--- src/rtl/packet_word_streamer.sv ---
// Purpose: filters UART packets by destination, packs BYTES_PER_WORD bytes (LS first) into words, buffers them in a FIFO.
// Latency: final byte sampled at edge N -> FIFO write at edge N+1 -> opValid at edge N+2 when the output register is empty.
// Backpressure: opValid/opStream hold while !ipReady; a full FIFO drops pushed words and counts them. Optional: `PARTIAL_PAD_EN.

package packet_word_streamer_pkg;
    typedef struct packed {
        logic [7:0] Data;
        logic       Valid;
        logic       SoP;
        logic       EoP;
        logic [7:0] Destination;
    } UART_PACKET;
endpackage

module packet_word_streamer
    import packet_word_streamer_pkg::*;
#(
    parameter int         BYTES_PER_WORD = 2,
    parameter logic [7:0] DEST_ADDR      = 8'h10,
    parameter int         FIFO_DEPTH     = 256,
    localparam int        ADDR_W         = $clog2(FIFO_DEPTH)
)(
    input  logic                        ipClk,
    input  logic                        ipReset,
    input  UART_PACKET                  ipRxStream,
    input  logic                        ipReady,
    output logic [8*BYTES_PER_WORD-1:0] opStream,
    output logic                        opValid,
    output logic [ADDR_W:0]             opFIFO_Size,
    output logic [15:0]                 opDropCount
);

    localparam int                WORD_W    = 8 * BYTES_PER_WORD;
    localparam int                IDX_W     = (BYTES_PER_WORD > 1) ? $clog2(BYTES_PER_WORD) : 1;
    localparam logic [IDX_W-1:0]  LAST_IDX  = IDX_W'(BYTES_PER_WORD - 1);
    localparam logic [ADDR_W:0]   DEPTH_CNT = FIFO_DEPTH[ADDR_W:0];

    typedef enum logic [1:0] {IDLE, COLLECT, DISCARD} stateType;

    // Reset is asserted asynchronously; its release is expected to be synchronous to ipClk.
    stateType               state, stateNext;
    logic [IDX_W-1:0]       byteIdx, idxNext;
    logic [WORD_W-1:0]      wordBuf, wordNext;
    logic                   pushValid, pushNext;
    logic [WORD_W-1:0]      pushWord, pushWordNext;

    logic                   placeEn;
    logic [IDX_W-1:0]       placeIdx;
    logic [WORD_W-1:0]      merged;

    logic [WORD_W-1:0]      mem [FIFO_DEPTH];
    logic [ADDR_W-1:0]      wrPtr, rdPtr;
    logic [ADDR_W:0]        count;
    logic                   fifoFull, fifoEmpty, doWrite, doRead;

    // Input FSM: decide where the current beat's byte lands and whether a word completes.
    always_comb begin
        stateNext    = state;
        idxNext      = byteIdx;
        wordNext     = wordBuf;
        pushNext     = 1'b0;
        pushWordNext = '0;
        placeEn      = 1'b0;
        placeIdx     = '0;
        merged       = '0;

        if (ipRxStream.Valid) begin
            if (ipRxStream.SoP) begin
                // A start-of-packet always restarts word assembly, dropping any partial word.
                idxNext  = '0;
                wordNext = '0;
                if (ipRxStream.Destination == DEST_ADDR) begin
                    placeEn  = 1'b1;
                    placeIdx = '0;
                end else begin
                    stateNext = ipRxStream.EoP ? IDLE : DISCARD;
                end
            end else begin
                case (state)
                    COLLECT: begin
                        placeEn  = 1'b1;
                        placeIdx = byteIdx;
                    end
                    DISCARD: begin
                        if (ipRxStream.EoP) stateNext = IDLE;
                    end
                    default: ;
                endcase
            end
        end

        if (placeEn) begin
            // Lower bytes come from the word under assembly, upper bytes are zero (used for padding).
            for (int b = 0; b < BYTES_PER_WORD; b++) begin
                if (b < int'(placeIdx))
                    merged[8*b +: 8] = wordBuf[8*b +: 8];
                else if (b == int'(placeIdx))
                    merged[8*b +: 8] = ipRxStream.Data;
            end

            if (placeIdx == LAST_IDX) begin
                pushNext     = 1'b1;
                pushWordNext = merged;
                idxNext      = '0;
                wordNext     = '0;
                stateNext    = ipRxStream.EoP ? IDLE : COLLECT;
            end else if (ipRxStream.EoP) begin
`ifdef PARTIAL_PAD_EN
                pushNext     = 1'b1;
                pushWordNext = merged;
`endif
                idxNext      = '0;
                wordNext     = '0;
                stateNext    = IDLE;
            end else begin
                idxNext      = placeIdx + 1'b1;
                wordNext     = merged;
                stateNext    = COLLECT;
            end
        end
    end

    // Input FSM state, assembly buffer and the registered push stage.
    always_ff @(posedge ipClk or posedge ipReset) begin
        if (ipReset) begin
            state     <= IDLE;
            byteIdx   <= '0;
            wordBuf   <= '0;
            pushValid <= 1'b0;
            pushWord  <= '0;
        end else begin
            state     <= stateNext;
            byteIdx   <= idxNext;
            wordBuf   <= wordNext;
            pushValid <= pushNext;
            pushWord  <= pushWordNext;
        end
    end

    assign fifoFull    = (count == DEPTH_CNT);
    assign fifoEmpty   = (count == '0);
    assign doWrite     = pushValid && !fifoFull;
    assign doRead      = (!opValid || ipReady) && !fifoEmpty;
    assign opFIFO_Size = count;

    // FIFO storage; contents need no reset because the pointers define validity.
    always_ff @(posedge ipClk) begin
        if (doWrite) mem[wrPtr] <= pushWord;
    end

    // FIFO pointers and occupancy; pointers wrap naturally at the power-of-2 depth.
    always_ff @(posedge ipClk or posedge ipReset) begin
        if (ipReset) begin
            wrPtr <= '0;
            rdPtr <= '0;
            count <= '0;
        end else begin
            if (doWrite) wrPtr <= wrPtr + 1'b1;
            if (doRead)  rdPtr <= rdPtr + 1'b1;
            case ({doWrite, doRead})
                2'b10:   count <= count + 1'b1;
                2'b01:   count <= count - 1'b1;
                default: ;
            endcase
        end
    end

    // Saturating count of words lost because the FIFO was full when they arrived.
    always_ff @(posedge ipClk or posedge ipReset) begin
        if (ipReset) begin
            opDropCount <= '0;
        end else if (pushValid && fifoFull && (opDropCount != 16'hFFFF)) begin
            opDropCount <= opDropCount + 16'd1;
        end
    end

    // Output register: refills whenever it is empty or being consumed this cycle.
    always_ff @(posedge ipClk or posedge ipReset) begin
        if (ipReset) begin
            opStream <= '0;
            opValid  <= 1'b0;
        end else if (doRead) begin
            opStream <= mem[rdPtr];
            opValid  <= 1'b1;
        end else if (ipReady) begin
            opValid  <= 1'b0;
        end
    end

endmodule

--- config.mk ---
export PLATFORM = ihp-sg13g2
export DESIGN_NAME = packet_word_streamer
export DESIGN_NICKNAME = d
export VERILOG_FILES = /design/src/rtl/packet_word_streamer.sv
export SDC_FILE = /design/constraint.sdc
export NUM_CORES = 2
export LEC_CHECK = 0
export ABC_AREA = 1
export BUFFER_PORTS_ARGS = -buffer_cell sg13g2_buf_2
export CAP_MARGIN = 20
export CORE_AREA = 18 18 799 802
export DETAILED_ROUTE_END_ITERATION = 8
export DIE_AREA = 0 0 817 820
export MAX_ROUTING_LAYER = Metal4
export PLACE_DENSITY_LB_ADDON = 0.08
export SYNTH_ARGS = -nofsm -noshare
export SYNTH_HDL_FRONTEND = slang
export SYNTH_SLANG_ARGS = --single-unit
--- constraint.sdc ---
create_clock -name ipClk -period 2.9 [get_ports ipClk]
set_input_delay 0.29 -clock ipClk [delete_from_list [all_inputs] [get_ports ipClk]]
set_output_delay 0.29 -clock ipClk [all_outputs]
set_load 0.03 [all_outputs]
Word-level counts from Yosys, hierarchy flattened
Memory sizes are Yosys's and may differ from the RTL's. A register that Yosys moved wholly into a read port is not among the register bits.
Cells that the tools add are included.
{"block": "classes", "n_addsub": 6, "magnitude_cmp": 1, "eq_ne": 8, "mux": 37, "reduce_logical": 17}
{"op": "two-way mux 8 bit", "n": 8}
{"op": "two-way mux 16 bit", "n": 2}
{"op": "two-way mux 1 bit", "n": 19}
{"op": "case mux 9 bit (2 select lines)", "n": 1}
{"op": "adder 16 x 1 -> 16 bit (second input constant)", "n": 1}
{"op": "adder 8 x 1 -> 8 bit (second input constant)", "n": 2}
{"op": "inequality test 16 bit (second input constant)", "n": 1}
{"op": "two-way mux 2 bit", "n": 7}
{"op": "adder 9 x 1 -> 9 bit (second input constant)", "n": 1}
{"op": "equality test 9 bit (second input constant)", "n": 1}
{"op": "logical NOT 9 bit", "n": 1}
{"op": "subtractor 9 x 1 -> 9 bit (second input constant)", "n": 1}
{"op": "equality test 8 x 5 -> 1 bit (second input constant)", "n": 1}
{"op": "nonzero test 2 bit", "n": 4}
{"op": "nonzero test 3 bit", "n": 2}
{"op": "equality test 2 x 1 -> 1 bit (second input constant)", "n": 2}
{"op": "equality test 2 bit (second input constant)", "n": 2}
{"op": "logical AND 1 bit", "n": 4}
{"op": "AND reduction 4 bit", "n": 1}
{"op": "logical NOT 1 bit", "n": 3}
{"op": "inequality test 3 bit (second input constant)", "n": 1}
{"op": "AND reduction 2 bit", "n": 1}
{"op": "adder 1 bit (second input constant)", "n": 1}
{"op": "logical OR 1 bit", "n": 1}
{"op": "< comparator 1 bit (first input constant)", "n": 1}
{"block": "totals", "regBits": 70, "mem_bits_rw": 4096, "in_bits": 22, "out_inout_bits": 42, "wordCells": 80, "n_memories": 1}
{"memory": "mem", "words": 256, "word_bits": 16, "rd": 1, "rd_ports_with_merged_regs": 1, "wr": 1, "line": "51", "text": "logic [WORD_W-1:0] mem [FIFO_DEPTH];"}

Longest topological paths before layout
{"block": "logic_depth", "word_depth": 9, "mapped_depth": 19, "depth_no_buf": 16}

Least setup slack after synthesis
Ideal clock, no wire load.
{"block": "synth_path", "path_kind": "register to register", "startpoint": "reg count[4] (netlist: opFIFO_Size[4])", "endpoint": "reg count[8] (netlist: opFIFO_Size[8])", "setup_ns": 0.129, "arrival_ns": 1.573, "required_ns": 2.771, "path_slack_ns": 1.198, "path_stages_with_launch": 18, "path_buffers": 4, "period_less_slack_ns": 1.702, "cell_sequence": "dfrbpq_1 -> buf_16 -> nor2_2 -> nand2_2 -> nor2_2 -> nand2_2 -> nand2_2 -> buf_16 -> nand2_2 -> buf_8 -> buf_16 -> xnor2_1 -> nor2b_2 -> nand2_1 -> nand2b_1 -> nand2_2 -> o21ai_1 -> xnor2_1"}
{"block": "synth_via", "elab_chain_len": 5, "word_cells_on_any_way": 12, "classes_between": "2 x add/sub; 3 x eq/ne; 1 x mux; 6 x reduce/logical"}
{"element": "start: declaration", "line": "53", "text": "logic [ADDR_W:0] count;"}
{"element": "start signal: assignment", "line": "161", "text": "2'b10: count <= count + 1'b1;"}
{"element": "start signal: assignment", "line": "162", "text": "2'b01: count <= count - 1'b1;"}
{"element": "branches (longest 5 deep; another with subtractor 9 x 1 -> 9 bit)"}
Parallel ways; which one is timed is not known.
A chain may end at the register's enable or synchronous reset.

==> results.json <==
{
  "outcome": "finished, violations left",
  "failed_checks": "fanout limit",
  "drv_fanout": 7,
  "fin_setup_tns_ns": 0,
  "clk_transition_reported_paths_ns": 0.03,
  "place_worst_setup_slack_ns": -0.358,
  "clock_skew_ns": 0.0182,
  "htreeDepth": 7,
  "die_h_um": 820,
  "cp_data_required_time_ns": 3.34,
  "die_w_um": 817,
  "clkLatencyLatePin_ns": 0.57,
  "cts_sinks": 4182,
  "combined_area_of_the_multi_input_logic_cells_um2": 132000,
  "largest_net_degree_at_the_start_of_global_routing": 17,
  "power.leakage_uw": 13.7,
  "route.vias.total": 176000,
  "core_footprint_um2": 611000,
  "grt_overflow": 0,
  "vdd_drop_max_mv": 25.2,
  "drc_errors": 0,
  "hpwl_mm": 700,
  "first_global_vias": 170000,
  "mean_post_synth_cell_area_um2": 16.4,
  "timing.critical_path.cells": "nand2_1 > inv_4 > buf_8 > buf_2 > buf_2 > buf_1 > nand2_1 > nand3_1 > nand3_1 > a21oi_1 > nand3_1 > buf_1 > a21oi_1 > nand2_1 > nand2_1",
  "cpMostUsedCell": "nand2_1",
  "io_buffer_count": 63,
  "worst_endpoint_data_arrival_time_ns": 3.23,
  "detailedRoute.firstPassIterationCount": 5,
  "yosysSeqAreaShare": 0.562,
  "start_kind": "register",
  "fillerInstances": 28600,
  "cap_viol_max_count": 0,
  "report.final.slew_viol_count": 0,
  "ctsRootBufferMaster": "buf_16",
  "layout-drive-gt1-share": 0.0548,
  "netlist_area_um2": 365000,
  "synthesis.instances": 22200,
  "post_dp_cell_area_um2": 397000,
  "n_tap_cell": 0,
  "clock_tree_from_tritoncts": "done",
  "clock_path_buffers": 5,
  "critPathKind": "reg -> reg",
  "whs_ns": 0.269,
  "hold_class": "reg -> reg",
  "number_of_failing_setup_endpoints_in_the_final_timing_report": 0,
  "layout-area-overhead-vs-synth_pct": 18.1,
  "drt-initial-drc-count": 13200,
  "design.die.area_um2": 670000,
  "powerDensity_nw_per_um2": 398,
  "wl_per_cell_um": 32.6,
  "final_nets": 28300,
  "fin_ws_ns": 0.109,
  "layout_worst_path_cycle_share": 0.962,
  "relSlewSlack": 0.646,
  "register_area_um2": 205000,
  "fp-row-count": 207,
  "hold_path_depth": 1,
  "cp_slowest_stage_delay_ns": 0.41,
  "effective_utilization_at_floorplan": 0.597,
  "first_pass_grt_wire_length_mm": 1330,
  "cts_made_buffers": 720,
  "worst_slew_pin_tran_ns": 0.887,
  "timing.critical_path.to_type": "register",
  "layout_min_cycle_time_ns": 2.79,
  "finalHoldViolations": 0,
  "synth_cell_types": 36,
  "globalplace.congestion": 0.641,
  "drt.antenna.violating_nets": 0,
  "critPathSlowestCell": "nand3_1",
  "finish.instance_area_um2": 431000,
  "synth-warning-count": 1,
  "grt_usage": 0.236,
  "antenna_found_initial": 20,
  "detail_route.wirelength_mm": 922,
  "crit_path_max_fanout": 7,
  "worst_case_reg_to_reg_path_depth": 15,
  "synth-seq-cells": 4182,
  "pin_count": 64,
  "max_freq_mhz": 358,
  "grt_setup_unrepaired": "true",
  "vias_per_cell": 6.23
}
## kinds of logic (layout without fill, tap and decap cells)
| group | Yosys count | count (layout) | share of synthesized area |
|---|---|---|---|
| AOI/OAI and AO/OA | 5753 | 5753 | 0.146 |
| xor gates and xnor gates | 30 | 30 | 0.00119 |
| buffers and inverters | 2582 | 4564 | 0.0768 |
| DFF | 4182 | 4182 | 0.562 |
| muxes | 4 | 4 | 0.000199 |
| other | 1 | 4110 | 0.0000199 |
| and+or+nand+nor | 9673 | 9673 | 0.214 |
## critical path, delay by kind of cell, from the launching register on
family	cells	cell delay (ns)
AOI/OAI and AO/OA	2	0.44
and+or+nand+nor	7	1.08
DFF	1	0.27
buffers and inverters	6	0.85
## repair_timing
| item | in CTS | in global routing |
|---|---|---|
| resized for setup | 12 | 61 |
| pin swaps | 0 | 15 |
| endpoints found under the hold margin | 23 | 0 |
| setup buffers | 0 | 0 |
| endpoints found under the setup margin | 12 | 118 |
| hold buffers | 18 | 0 |
## path summary, 6_finish.rpt
check	start	end	slack [ns]
worst max-delay path	rdPtr[0]	opStream[14]	0.11
worst min-delay path	wordBuf[4]	pushWord[4]	0.27
worst max register to register	rdPtr[0]	opStream[14]	0.11
worst min register to register	wordBuf[4]	pushWord[4]	0.27
max in group asynchronous	ipReset	opStream[14]	1.99
min in group asynchronous	ipReset	pushWord[7]	0.39
## cell usage in the layout, fill, tap and decap left out, types with 7 or more instances in the layout
| cell | Yosys | routed |
|---|---|---|
| nand2_2 | 11 | 21 |
| nor3_2 | 6 | 14 |
| and3_1 | 18 | 18 |
| buf_2 | 729 | 540 |
| nand3b_1 | 27 | 27 |
| nor3_1 | 63 | 55 |
| nand3_1 | 2188 | 2188 |
| buf_8 | 156 | 80 |
| antennanp | 0 | 14 |
| nand2b_1 | 1718 | 1718 |
| a22oi_1 | 356 | 356 |
| nor2b_1 | 76 | 75 |
| a21o_1 | 61 | 60 |
| nor2_1 | 180 | 179 |
| nor4_1 | 13 | 13 |
| a221oi_1 | 44 | 44 |
| o21ai_1 | 4367 | 4367 |
| nor2_2 | 6 | 7 |
| a21oi_2 | 2 | 7 |
| xnor2_1 | 24 | 24 |
| dlygate4sd3_1 | 0 | 18 |
| nand4_1 | 16 | 16 |
| tiehi | 1 | 4096 |
| and2_1 | 32 | 30 |
| buf_16 | 3 | 734 |
| inv_1 | 201 | 199 |
| a21oi_1 | 923 | 918 |
| dfrbpq_1 | 4182 | 4180 |
| nand2_1 | 5311 | 5301 |
| buf_1 | 709 | 2854 |
| buf_4 | 779 | 131 |
## power breakdown
part	internal, uW	switching [uW]
Clock	36700	18400
Combinational	10600	27000
Sequential	78500	407
## layer usage
layer / up-vias / global-route usage / routed length, um
Metal1: 85700 / - / -
Metal2: 83100 / 0.399 / 432000
Metal3: 7482 / 0.284 / 421000
Metal4: 0 / 0.0129 / 69800
Metal5: - / - / 0
## sequential cells by signal, summed over array words and instances (netlist names)
| register | count |
|---|---|
| byteIdx | 1 |
| wrPtr | 8 |
| wordBuf | 8 |
| state | 2 |
| opDropCount | 16 |
| opFIFO_Size | 9 |
| opValid | 1 |
| opStream | 16 |
| mem | 4096 |
| pushWord | 16 |
| rdPtr | 8 |
| pushValid | 1 |
## final cells by class
type,count,area share
tie,4096,0.0690
clock inverter,1,0.0000168
clock buffer,731,0.0770
multi-input combinational,15500,0.306
sequential,4182,0.475
antenna,14,0.000177
inverter,206,0.00265
timing repair buffer,3626,0.0692
## cell usage after synthesis
library cell	instances	area, um2
nand2_1	5311	38500
o21ai_1	4367	39600
dfrbpq_1	4182	205000
nand3_1	2188	19800
nand2b_1	1718	15600
a21oi_1	923	8370
buf_4	779	11300
buf_2	729	6610
buf_1	709	5150
a22oi_1	356	3860
inv_1	201	1090
nor2_1	180	1310
buf_8	156	3680
nor2b_1	76	689
nor3_1	63	572
a21o_1	61	775
a221oi_1	44	639
and2_1	32	290
nand3b_1	27	343
xnor2_1	24	348
and3_1	18	229
nand4_1	16	174
nor4_1	13	142
nand2_2	11	120
nor2_2	6	65.3
nor3_2	6	98.0
xor2_1	6	87.1
inv_2	5	36.3
mux2_1	4	72.6
buf_16	3	136
or2_1	3	27.2
or3_1	3	38.1
a21oi_2	2	29.0
nand2b_2	1	14.5
nor2b_2	1	12.7
tiehi	1	7.26
## metrics by stage
step           cells   util  power (uW)
6_report       28300  0.706      172000
5_1_grt        28300  0.705      177000
4_1_cts        28300  0.705      171000
3_5_place_dp   27600  0.650      116000
3_3_place_gp   27500  0.650      116000
2_1_floorplan  26300      -      101000
Note: power is estimated with default switching activity, not from simulation.
